## src/rtl/cordic_sched_pkg.sv

```systemverilog
// Shared widths and helpers for the cordic request scheduler.
package cordic_sched_pkg;

   localparam int THETA_W    = 16;
   localparam int THETA_FRAC = 13;
   localparam int RES_W      = 16;
   localparam int RES_FRAC   = 14;

   function automatic int id_w(input int n);
      return (n > 1) ? $clog2(n) : 1;
   endfunction

endpackage

```

## src/rtl/cordic_sched_fifo.sv

```systemverilog
// First-word-fall-through result buffer; reads as zero while empty.
module cordic_sched_fifo #(
   parameter int DEPTH = 2,
   parameter int WIDTH = 8
) (
   input  logic                         clk,
   input  logic                         rst,
   input  logic                         push,
   input  logic [WIDTH-1:0]             wdata,
   input  logic                         pop,
   output logic [WIDTH-1:0]             rdata,
   output logic                         empty,
   output logic [$clog2(DEPTH+1)-1:0]   count
);

   localparam int PW = (DEPTH > 1) ? $clog2(DEPTH) : 1;
   localparam int CW = $clog2(DEPTH+1);
   localparam logic [PW-1:0] LAST = PW'(DEPTH-1);

   logic [WIDTH-1:0] mem [DEPTH];
   logic [PW-1:0]    wr_ptr, rd_ptr;
   logic             do_pop, full;

   assign empty  = (count == '0);
   assign full   = (count == CW'(DEPTH));
   assign do_pop = pop && !empty;
   assign rdata  = empty ? '0 : mem[rd_ptr];

   always_ff @(posedge clk or negedge rst) begin
      if (!rst) begin
         wr_ptr <= '0;
         rd_ptr <= '0;
         count  <= '0;
      end else begin
         if (push)
            wr_ptr <= (wr_ptr == LAST) ? '0 : wr_ptr + 1'b1;
         if (do_pop)
            rd_ptr <= (rd_ptr == LAST) ? '0 : rd_ptr + 1'b1;
         count <= count + CW'(push) - CW'(do_pop);
      end
   end

   // When full, a same-cycle pop frees the slot the push lands in.
   always_ff @(posedge clk) begin
      if (push)
         mem[wr_ptr] <= wdata;
   end

   a_no_overflow: assert property (@(posedge clk) disable iff (!rst) !(push && full && !do_pop));

endmodule

```

## src/rtl/cordic_sched.sv

```systemverilog
// Round-robin scheduler sharing one external pipelined cordic among N_REQ requesters.
module cordic_sched
   import cordic_sched_pkg::*;
#(
   parameter int N_REQ      = 4,
   parameter int CORDIC_LAT = 1
) (
   input  logic                        clk,
   input  logic                        rst,
   input  logic [N_REQ-1:0]            req_valid,
   input  logic [THETA_W*N_REQ-1:0]    req_theta,
   output logic [N_REQ-1:0]            req_ready,
   output logic [THETA_W-1:0]          cor_theta,
   input  logic [RES_W-1:0]            cor_cos,
   input  logic [RES_W-1:0]            cor_sin,
   output logic                        out_valid,
   input  logic                        out_ready,
   output logic [id_w(N_REQ)-1:0]      out_id,
   output logic [RES_W-1:0]            out_cos,
   output logic [RES_W-1:0]            out_sin,
   output logic                        busy
);

   localparam int ID_W  = id_w(N_REQ);
   localparam int DEPTH = CORDIC_LAT + 1;
   localparam int CW    = $clog2(DEPTH+1);
   localparam int OW    = $clog2(2*DEPTH+1);
   localparam int FW    = ID_W + 2*RES_W;

   logic [ID_W-1:0]    rr_ptr, grant_idx;
   logic [ID_W:0]      cand;
   logic               found, grant, credit_ok, pop;
   logic [CORDIC_LAT-1:0] tag_v;
   logic [ID_W-1:0]    tag_id [CORDIC_LAT];
   logic [OW-1:0]      inflight, occupancy;
   logic [CW-1:0]      fifo_count;
   logic               fifo_empty;
   logic [FW-1:0]      fifo_rdata;
   logic [THETA_W-1:0] theta_arr [N_REQ];

   always_comb begin
      found     = 1'b0;
      grant_idx = '0;
      cand      = '0;
      for (int k = 0; k < N_REQ; k++) begin
         cand = {1'b0, rr_ptr} + (ID_W+1)'(k);
         if (cand >= (ID_W+1)'(N_REQ))
            cand = cand - (ID_W+1)'(N_REQ);
         if (!found && req_valid[cand[ID_W-1:0]]) begin
            found     = 1'b1;
            grant_idx = cand[ID_W-1:0];
         end
      end
   end

   always_comb begin
      inflight = '0;
      for (int s = 0; s < CORDIC_LAT; s++)
         inflight = inflight + OW'(tag_v[s]);
   end

   // Everything accepted but not yet popped must fit in the result buffer.
   assign pop       = out_valid && out_ready;
   assign occupancy = inflight + OW'(fifo_count) - OW'(pop);
   assign credit_ok = occupancy < OW'(DEPTH);
   assign grant     = rst && found && credit_ok;

   always_comb begin
      for (int i = 0; i < N_REQ; i++)
         theta_arr[i] = req_theta[i*THETA_W +: THETA_W];
   end

   assign cor_theta = grant ? theta_arr[grant_idx] : '0;
   assign req_ready = grant ? (N_REQ'(1) << grant_idx) : '0;

   always_ff @(posedge clk or negedge rst) begin
      if (!rst) begin
         rr_ptr <= '0;
         tag_v  <= '0;
         for (int s = 0; s < CORDIC_LAT; s++)
            tag_id[s] <= '0;
      end else begin
         if (grant)
            rr_ptr <= (grant_idx == ID_W'(N_REQ-1)) ? '0 : grant_idx + 1'b1;
         tag_v[0]  <= grant;
         tag_id[0] <= grant_idx;
         for (int s = 1; s < CORDIC_LAT; s++) begin
            tag_v[s]  <= tag_v[s-1];
            tag_id[s] <= tag_id[s-1];
         end
      end
   end

   cordic_sched_fifo #(
      .DEPTH (DEPTH),
      .WIDTH (FW)
   ) u_fifo (
      .clk   (clk),
      .rst   (rst),
      .push  (tag_v[CORDIC_LAT-1]),
      .wdata ({tag_id[CORDIC_LAT-1], cor_cos, cor_sin}),
      .pop   (pop),
      .rdata (fifo_rdata),
      .empty (fifo_empty),
      .count (fifo_count)
   );

   assign out_valid                  = !fifo_empty;
   assign {out_id, out_cos, out_sin} = fifo_rdata;
   assign busy                       = (|tag_v) || !fifo_empty;

endmodule
```

## config.mk

```make
export PLATFORM = asap7
export DESIGN_NAME = cordic_sched
export DESIGN_NICKNAME = d
export VERILOG_FILES = /design/src/rtl/cordic_sched_pkg.sv /design/src/rtl/cordic_sched_fifo.sv /design/src/rtl/cordic_sched.sv
export SDC_FILE = /design/constraint.sdc
export NUM_CORES = 1
export LEC_CHECK = 0
export ABC_AREA = 1
export BUFFER_PORTS_ARGS = -buffer_cell BUFx2_ASAP7_75t_R
export CAP_MARGIN = 5
export CORE_MARGIN = 1.5
export CORE_UTILIZATION = 50
export CORNER = WC
export DETAILED_ROUTE_END_ITERATION = 7
export GPL_TIMING_DRIVEN = 0
export PLACE_DENSITY_LB_ADDON = 0.08
export RECOVER_POWER = 50
export SLEW_MARGIN = 20
export SYNTH_ARGS = -nofsm -noshare
export SYNTH_HDL_FRONTEND = slang
export SYNTH_HIERARCHICAL = 1
export SYNTH_MINIMUM_KEEP_SIZE = 0
export SYNTH_SLANG_ARGS = --single-unit
```

## constraint.sdc

```tcl
# times in ps, capacitances in fF
create_clock -name clk -period 1650 [get_ports clk]
set_clock_uncertainty 15 [all_clocks]
set_input_delay 247.5 -clock clk [delete_from_list [all_inputs] [get_ports clk]]
set_output_delay 247.5 -clock clk [all_outputs]
set_load 5 [all_outputs]
```

# Yosys cells after proc, flatten, opt, wreduce, memory -nomap -nowiden
# Memory sizes are Yosys's and may differ from the RTL's.
# Cells that the tools add are included.
# word_totals
elab_cells	78
mem_bits_rw	68
ff_bits	9
n_memories	1
# memory_table
name	depth	word_bits	rd	rd_ports_with_merged_regs	write_ports	line	source
u_fifo.mem	2	34	1	0	1	cordic_sched_fifo.sv:20	logic [WIDTH-1:0] mem [DEPTH];
# classes
eq_ne	1
n_reduce_logical	13
bitwise_logic	1
n_shift	1
mux	31
n_lt_le_gt_ge	10
add_sub_neg	14
# ops
op	n
$mux 16	3
$mux 34	1
$bmux 16 s2	1
$mux 2	9
$ge 3x3->1 const B	4
$lt 2x3->1 const B	4
$mux 1	12
$bmux 1 s2	4
$sub 2x1->2 const B	4
$logic_and 1x1->1	7
$add 2x2->3 const B	2
$logic_not 1->1	4
$mux 4	1
$shl 1x2->4 const A	1
$add 1x2->3	1
$add 2x1->3 const B	1
$ge 2x3->1 const B	1
$lt 3x2->1 const B	1
$not 2->3	1
$sub 3x1->3	1
$add 1x1->1 const B	2
$add 2x1->2	1
$add 2x1->2 const B	1
$eq 2x2->1 const B	1
3 further kinds	3

# Depth between registers and ports, before layout
# Gate-level depths: netlist of run 1.
# logic_depth
ltp_word	19
depth_mapped	13
mapped_depth_nobuf	11

# By module
# The synthesis of run 1 kept the hierarchy.
# modules_own_cells
mod	cells_each	area_per_inst_um2	instances	seq_area_each_um2
cordic_sched_fifo	383	47.954	1	21.345
cordic_sched	304	27.279	1	1.895

# Worst setup path after synthesis of run 1
# OpenSTA, ideal clock, no wires.
# synth_timing
path_kind	input -> output
from	in req_valid[2]
to	out cor_theta[0]
t_arrival_ps	625.1
slack_ps	762.4
required_time_ps	1387.5
stages	12
cell_sequence	NAND2x1 > INVx1 > NOR2x1 > NAND2x1 > NOR2x1 > NAND2x1 > NOR2x1 > AOI21x1 > BUFx5 > BUFx3 > OAI21x1 > AOI21x1
# synth_between
elab_chain_cells	17
# synth_lines
element	line	source
start, declared	cordic_sched.sv:10	input logic [N_REQ-1:0] req_valid,
$bmux 1 s2	cordic_sched.sv:49	if (!found && req_valid[cand[ID_W-1:0]]) begin
$mux 1 (implied by the code)	cordic_sched.sv:49	
$mux 1	cordic_sched.sv:49	
$logic_not 1->1	cordic_sched.sv:49	
$logic_and 1x1->1	cordic_sched.sv:49	
$mux 1	cordic_sched.sv:49	
$logic_not 1->1	cordic_sched.sv:49	
$logic_and 1x1->1	cordic_sched.sv:49	
$mux 1	cordic_sched.sv:49	
$logic_not 1->1	cordic_sched.sv:49	
$logic_and 1x1->1	cordic_sched.sv:49	
$mux 2	cordic_sched.sv:49	
$not 2->3 (implied by the code)	cordic_sched.sv:73	assign cor_theta = grant ? theta_arr[grant_idx] : '0;
$bmux 16 s2	cordic_sched.sv:73	
$mux 16 (implied by the code) (2 in a row)	cordic_sched.sv:73	
$mux 16 *	cordic_sched.sv:73	
end, declared	cordic_sched.sv:13	output logic [THETA_W-1:0] cor_theta,
# Mark *: on every way between the ends. The rest lies on a longest branch, timed or not. The select of a mux whose other input is x is not followed.

# Worst setup path after layout of run 1
# layout_timing
from	reg u_fifo.count[0]
to	out cor_theta[0]
# layout_between
elab_chain_cells	7
# layout_lines
element	line	source
start, declared	cordic_sched_fifo.sv:13	output logic [$clog2(DEPTH+1)-1:0] count
start signal, assigned	cordic_sched_fifo.sv:39	count <= count + CW'(push) - CW'(do_pop);
$logic_not 2->1	cordic_sched_fifo.sv:24	assign empty = (count == '0);
via fifo_empty	cordic_sched.sv:37	logic fifo_empty;
$logic_not 1->1	cordic_sched.sv:108	assign out_valid = !fifo_empty;
$logic_and 1x1->1	cordic_sched.sv:63	assign pop = out_valid && out_ready;
via pop	cordic_sched.sv:32	logic found, grant, credit_ok, pop;
$sub 3x1->3	cordic_sched.sv:64	assign occupancy = inflight + OW'(fifo_count) - OW'(pop);
$lt 3x2->1	cordic_sched.sv:65	assign credit_ok = occupancy < OW'(DEPTH);
$logic_and 1x1->1	cordic_sched.sv:66	assign grant = rst && found && credit_ok;
$mux 16	cordic_sched.sv:73	
# The timed path passes the listed nets, and every way through them passes these cells.

==> results of run 1 <==
-- cells in the final DEF, fill, tap and decap left out, drive strengths merged --
cell type / synthesis / final
AND2: 6 / 6
OAI21: 43 / 43
AOI21: 69 / 69
AO21: 56 / 56
NOR3: 1 / 1
OA21: 68 / 68
XOR2: 3 / 3
NAND2: 57 / 57
DFFASRHQN: 9 / 9
OR2: 2 / 2
DFFHQN: 68 / 68
BUF: 42 / 211
INV: 155 / 159
NAND3: 1 / 1
AND3: 2 / 2
NOR2: 100 / 100
TIEHI: 2 / 9
XNOR2: 2 / 2
OR3: 1 / 1
-- kinds of logic (layout without fill, tap and decap cells) --
group / Yosys count / count (layout) / synth area share, %
compound gates: 236 / 236 / 33.2
xor+xnor: 5 / 5 / 1.07
buf+inv: 197 / 370 / 14.7
flops: 77 / 77 / 30.9
other cells: 2 / 9 / 0.116
simple gates: 170 / 170 / 20.0
-- synth_stat cells, drive strengths merged (2+ instances only) --
| master | count |
|---|---|
| NOR2 | 100 |
| OA21 | 68 |
| AOI21 | 69 |
| OR2 | 2 |
| TIEHI | 2 |
| AND3 | 2 |
| XOR2 | 3 |
| NAND2 | 57 |
| AO21 | 56 |
| AND2 | 6 |
| DFFHQN | 68 |
| DFFASRHQN | 9 |
| OAI21 | 43 |
| INV | 155 |
| BUF | 42 |
| XNOR2 | 2 |
-- final cells by class --
type / count / area share, %
Inverter: 155 / 7.56
Sequential cell: 77 / 25.8
Timing Repair Buffer: 158 / 12.8
Tie cell: 9 / 0.436
Multi-Input combinational cell: 411 / 45.3
Tap cell: 88 / 2.84
Buffer: 42 / 3.80
Clock buffer: 11 / 1.18
Clock inverter: 4 / 0.355
-- sequential cells by signal (all words and copies together), names as in the netlist --
| register | count |
|---|---|
| rr_ptr | 2 |
| tag_id | 2 |
| u_fifo/wr_ptr | 1 |
| u_fifo/count | 2 |
| u_fifo/rd_ptr | 1 |
| u_fifo/mem | 68 |
| tag_v | 1 |
-- routing by layer --
layer | up-vias | wire length, µm | global-route usage (%)
M1 | 2448 | - | -
M2 | 2997 | 613 | 17.3
M3 | 283 | 807 | 18.4
M4 | 90 | 153 | 3.66
M5 | 2 | 106 | 3.49
M6 | 0 | 0 | 0
M7 | - | 0 | 0
-- stage by stage --
stage / std cells / util [%] / worst slack (ps)
after detailed placement: 940 / 61.8 / 660
after global routing: 955 / 62.2 / 599
after floorplan: 694 / - / 762
final: 955 / 62.2 / 638
after CTS: 955 / 62.8 / 635
after global placement: 940 / 61.8 / 662
-- worst max path at each step --
stage	to	slack, ps
6_report	cor_theta[0]	638
5_1_grt	cor_theta[3]	599
3_5_place_dp	cor_theta[0]	660
2_1_floorplan	cor_theta[0]	762
3_3_place_gp	cor_theta[0]	662
4_1_cts	cor_theta[0]	635
-- worst max-delay path, cell delays in order, from the launching register on --
cell and delay, ps:
DFFASRHQNx1 118, NAND2x1 60, INVx2 36, BUFx6f 42, NOR2x1 41, AND3x1 55, AND2x2 35, NOR2x1 18
NAND2x1 21, BUFx2 62, BUFx2 82, AOI21x1 30, BUFx2 49
==> run summary, run 1 <==
Status -> completed
Wire per inst -> 1.76 µm
Final Hold Vio Count -> 0
Sequential fraction of the synthesis area -> 30.9%
Num CTS Buffers -> 9
Gp weighted congestion -> 0.551
RSZ-0062 raised after global routing -> false
Core area -> 145 µm²
Die height -> 15.3 µm
Vias in the first global route -> 5,866
Setup TNS -> 0 ps
Peak Freq -> 988 MHz
Max-cap violations -> 0
CTS sink cnt -> 77
Ant. Diodes -> 0
Setup CP Type -> flop to output port
Drt via density -> 6.09
Setup-failing EPs final -> 0
Final min period -> 1012 ps
Slew @ Worst Pin -> 108 ps
Cell area after layout -> 90.2 µm²
Hold buffers post-CTS -> 0
Rel. slew slack -> 66.3%
DRT antenna net count -> 0
Clock latency on the worst-skew pair -> 92 ps
Worst Path Required -> 1388 ps
CTS tree -> done
Largest area contributor in the netlist -> DFFHQNx1
Vias -> 5,820
Initial Util -> 51.9%
Post-cts gate resize count -> 0
Hold_sp -> u_fifo/mem[1][0]
Final hold slack -> 82.5 ps
Number of synthesized register bits -> 77
Synth Flop Type -> DFFHQNx1
Multi-input logic area -> 40.9 µm²
Gate Count Post-Synth -> 687
Crit end category -> output port
# H-tree levels -> 3
Postcts setup bufs -> 0
Avg Synthesized Cell Area -> 0.110 µm²
Iteration count of the initial detailed-routing pass -> 4
R2R setup slack -> 1033 ps
Area delta synth->final -> 19.9%
I/O Pins -> 159
Storage element area -> 23.2 µm²
CP max FO -> 12
Grt ovf -> 0
Total Wirelength -> 1680 µm
Max Slew Vio Count -> 0
Crit path launch -> u_fifo/count[0]
Die Width -> 15.3 µm
Iter 0 DRT Violations -> 50
Fin crit share -> 61.3%
Critical Path AT -> 750 ps
DP HPWL -> 1370 µm
Ys Warns -> 33
Port buffer count -> 158
Die area -> 233 µm²
Largest net degree at the start of global routing -> 14
Distinct cell type count after synthesis -> 27
Reg2reg path depth -> 12
Final net count -> 966
DRC viols -> 0
Ys async rst share -> 11.7%
Share of cells above drive strength 1 -> 35.4%
Netlist Area Pre-Place -> 75.2 µm²
Global-route wire length before repair -> 2680 µm
Startpoint types -> flop
Area fraction of the dominant cell type after synthesis -> 26.4%
Hold depth -> 2
CTS root buf -> BUFx4
All-Layer GR Usage -> 8.82%
HP Class -> flop to flop
Reg2reg end -> rr_ptr[1]
FF-to-FF Start -> u_fifo/count[0]
Top post-synthesis cells by area -> DFFHQNx1 26%, NOR2x1 12%, AOI21x1 11%, OA21x2 9.2%, INVx1 8.8%
Hold EP -> u_fifo/mem[1][0]
Cell Rows -> 44
Placed cell areas -> 89.6 µm²
Clk buf depth -> 2
Reg clk slew, reported paths -> 34 ps
Fill cells -> 875
Power of run 1 is not shown: default switching activity piles up to over one toggle a cycle in this logic, so the estimate is an artifact.
==> inputs of run 2 (changes only) <==
- CORE_UTILIZATION: 50 -> 49
- clock period: 1650 -> 870 ps (I/O delays scaled with it)
==> run summary, run 2 (synthesis results as in run 1) <==
Die Width -> 15.4 µm
Crit end category -> output port
RSZ-0062 raised after global routing -> false
DRT antenna net count -> 0
Num CTS Buffers -> 9
Final min period -> 843 ps
Setup WS pre-CTS -> 68.6 ps
Setup CP Type -> flop to output port
Reg2reg end -> rr_ptr[1]
Gp weighted congestion -> 0.541
Cell Rows -> 45
Clock latency on the worst-skew pair -> 93 ps
Max Slew Vio Count -> 0
CTS root buf -> BUFx4
Placed cell areas -> 89.7 µm²
Reg clk slew, reported paths -> 39 ps
Critical Path AT -> 697 ps
Peak Freq -> 1190 MHz
Clk buf depth -> 2
Wire per inst -> 1.75 µm
Reg2reg path depth -> 12
Hold buffers post-CTS -> 0
Die area -> 237 µm²
Area delta synth->final -> 22.0%
Ant. Diodes -> 0
I/O Pins -> 159
# H-tree levels -> 3
Setup-failing EPs final -> 0
Cell area after layout -> 91.8 µm²
Rel. slew slack -> 66.4%
CP max FO -> 12
Commonest cells after routing, fill and taps aside -> 193 x BUFx2, 152 x INVx1, 100 x NOR2x1, 69 x AOI21x1
DP HPWL -> 1380 µm
R2R setup slack -> 276 ps
Global-route wire length before repair -> 2770 µm
Port buffer count -> 158
Worst Path Required -> 725 ps
Max-cap violations -> 0
Fin crit share -> 96.8%
Iter 0 DRT Violations -> 121
Commonest non-fill, non-tap cell in the layout -> BUFx2
Largest net degree at the start of global routing -> 15
Slew @ Worst Pin -> 108 ps
Setup TNS -> 0 ps
HP Class -> primary input to async pin
Initial Util -> 50.1%
Die height -> 15.4 µm
Max reg flops -> 68
Final hold slack -> 16.7 ps
Setup ws final -> 27.4 ps
Multi-input logic area -> 40.9 µm²
Final net count -> 971
DRC viols -> 0
Grt ovf -> 0
Startpoint types -> flop
Register bank with the most flops -> u_fifo/mem
Iteration count of the initial detailed-routing pass -> 2
Core area -> 150 µm²
Status -> completed
Vias in the first global route -> 5,943
All-Layer GR Usage -> 8.72%
Total Wirelength -> 1690 µm
CTS tree -> done
Drt via density -> 6.06
Storage element area -> 23.2 µm²
Share of cells above drive strength 1 -> 36.0%
CTS sink cnt -> 77
Fill cells -> 917
FF-to-FF Start -> u_fifo/count[1]
Final Hold Vio Count -> 0
Vias -> 5,838
-- run 2: changes by cell type in the layout (fill, tap and decap cells not counted), sizes merged --
| cell | previous run | this run |
|---|---|---|
| BUF | 211 | 217 |
-- run 2: area by class of cell --
cell class,count,area share [%]
well taps,90,2.86
flip-flops and latches,77,25.3
multi-input cells,411,44.6
clock buffers,12,1.89
repair buffers,163,12.9
inverters,155,7.44
tie cells,9,0.429
clock inverters,4,0.461
plain buffers,42,4.04
-- run 2: timing repair --
item,CTS,global route
hold endpoints to repair,0,0
setup buffers,1,4
setup endpoints to repair,12,15
pin swaps,0,0
cloned,0,0
gates resized for setup,2,3
-- run 2: layer usage --
metal	global-route usage (%)	vias to the layer above	routed length, µm	part of all wire [%]
M7	0	-	0	0
M6	0	0	0	0
M5	4.05	2	120	7.1
M4	3.67	106	163	9.6
M3	17.3	318	778	46
M2	17.6	2953	626	37
M1	-	2459	-	-
-- run 2: critical path, cell delays in order, from the launching register on --
cell	delay, ps
DFFASRHQNx1	112
NAND2x2	46
INVx2	31
BUFx6f	40
NOR2x1	44
AND3x1	57
AND2x2	36
NOR2x1	17
NAND2x1	21
BUFx2	63
BUFx4f	61
AOI21x1	24
BUFx2	46
-- run 2: per-stage QoR --
step	util [%]	cells
after floorplan	-	694
after global placement	59.7	942
after detailed placement	59.7	942
after CTS	61.2	959
after global routing	61.1	963
final	61.1	963
-- run 2: worst max path at each step --
| stage | start | to | cells past startpoint |
|---|---|---|---|
| 2_1_floorplan | u_fifo/count[0] | cor_theta[0] | 11 |
| 3_3_place_gp | u_fifo/count[0] | cor_theta[1] | 12 |
| 3_5_place_dp | u_fifo/count[0] | cor_theta[1] | 12 |
| 4_1_cts | u_fifo/count[1] | cor_theta[1] | 12 |
| 5_1_grt | rr_ptr[0] | cor_theta[6] | 14 |
| 6_report | u_fifo/count[1] | cor_theta[1] | 12 |
Power of run 2 is left out for the same reason.
==> inputs of run 3 (changes only) <==
- SETUP_SLACK_MARGIN: unset -> 20.0
- clock period: 870 -> 685 ps (I/O delays scaled with it)
==> run summary, run 3 (synthesis results as in run 1) <==
Register bank with the most flops -> u_fifo/mem
Max-cap violations -> 0
Layout Utilization -> 64.4%
Vias in the first global route -> 6,037
Ant. Diodes -> 0
Bufs and invs on worst path -> 6
CTS tree -> done
Crit path largest cell delay -> 98 ps
Instance count on the critical path -> 15
Startpoint types -> flop
Max reg flops -> 68
Die area -> 237 µm²
Reg clk slew, reported paths -> 37 ps
Grt ovf -> 0
I/O Pins -> 159
CP max FO -> 8
Die Width -> 15.4 µm
Setup CP Type -> flop to output port
Status -> finished with violations
Critical Path AT -> 627 ps
Clock latency on the worst-skew pair -> 92 ps
All-Layer GR Usage -> 8.98%
Worst Path Required -> 567 ps
Num CTS Buffers -> 9
Multi-input logic area -> 41.5 µm²
Setup-failing EPs final -> 20
Vias -> 6,011
Global-route wire length before repair -> 2850 µm
DRT antenna net count -> 0
Wire per inst -> 1.76 µm
Share of cells above drive strength 1 -> 39.3%
Top delay family on crit path -> buffers and inverters
Commonest non-fill, non-tap cell in the layout -> BUFx2
Reg2reg path depth -> 13
Fill cells -> 913
Die height -> 15.4 µm
Iter 0 DRT Violations -> 74
DP HPWL -> 1360 µm
Crit-path cells -> BUFx6f > BUFx12f > NOR2x2 > NOR2x1 > NAND2x1 > OAI21x1 > BUFx3 > NOR2x1 > NOR2x1 > AOI21x1 > BUFx6f > BUFx6f > OAI21x1 > AOI21x1 > BUFx3
FF-to-FF Start -> rr_ptr[0]
Crit end category -> output port
Final Hold Vio Count -> 0
CTS sink cnt -> 77
Final min period -> 744 ps
Slew @ Worst Pin -> 96.4 ps
Crit path launch -> rr_ptr[0]
Setup ws final -> -59.4 ps
# H-tree levels -> 3
Reg2reg end -> rr_ptr[1]
Area delta synth->final -> 28.6%
DRC viols -> 0
Gp weighted congestion -> 0.553
CTS root buf -> BUFx4
Max Slew Vio Count -> 0
HP Class -> primary input to async pin
Core area -> 150 µm²
Clk buf depth -> 2
Storage element area -> 23.2 µm²
Fin crit share -> 109%
Drt via density -> 6.05
R2R setup slack -> 121 ps
Final hold slack -> 13.3 ps
Final net count -> 1,001
Iteration count of the initial detailed-routing pass -> 2
Commonest cells after routing, fill and taps aside -> 185 x BUFx2, 149 x INVx1, 96 x NOR2x1, 69 x AOI21x1
Initial Util -> 50.1%
Rel. slew slack -> 69.9%
Slowest CP cell -> DFFASRHQNx1
Failing checks -> negative setup slack
Cell Rows -> 45
Largest net degree at the start of global routing -> 14
Critical Path End -> cor_theta[7]
Peak Freq -> 1340 MHz
RSZ-0062 raised after global routing -> true
Port buffer count -> 158
Total Wirelength -> 1750 µm
## run 3: repair_timing
action | 4_1_cts | 5_1_grt
gates cloned | 3 | 0
setup buffers | 25 | 6
resized for setup | 80 | 11
pin swaps | 30 | 15
hold buffers | 1 | 0
endpoints found under the hold margin | 9 | 0
endpoints found under the setup margin | 20 | 20
## run 3: cell type report
class	instances	share of cell area, %
buffer	42	4.66
clock buffer	14	2.32
clock inverter	2	0.196
inverter	155	7.16
multi-input combinational	411	42.9
sequential	77	24.0
tap	90	2.71
tie	9	0.407
timing repair buffer	193	15.6
## run 3: worst min-delay path by stage
stage                           from                to
global route                     rst         rr_ptr[0]
CTS                              rst         rr_ptr[0]
finish                           rst         rr_ptr[0]
detailed placement  u_fifo/mem[1][0]  u_fifo/mem[1][0]
floorplan                        rst         rr_ptr[0]
global placement    u_fifo/mem[1][0]  u_fifo/mem[1][0]
## run 3: per-layer routing
metal	global-route usage, %	vias up	routed length (µm)
M6	0	0	0
M5	3.92	2	105
M1	-	2519	-
M7	0	-	0
M2	18.4	3066	657
M4	3.65	98	170
M3	17.9	326	818
## run 3: worst reg2reg max path, stage delays in order (launching register included)
cell         delay, ps
DFFASRHQNx1         98
BUFx6f              42
BUFx12f             35
NOR2x2              17
NOR2x1              21
NAND2x1             37
NOR2x1              34
NAND2x2             37
OAI21x1             26
OAI21x1             52
BUFx3               51
BUFx2               37
AOI21x1             21
OAI21x1             13
## run 3: metrics by stage
stage	TNS [ps]	instances	area, µm²	worst slack (ps)
5_1_grt	-1561	993	96.8	-86.4
3_5_place_dp	-739	942	89.7	-62.8
2_1_floorplan	0	694	75.6	20.9
6_report	-1064	993	96.8	-59.4
4_1_cts	-1038	987	96.8	-58.5
3_3_place_gp	-716	942	89.7	-60.7
Power of run 3 is left out for the same reason.
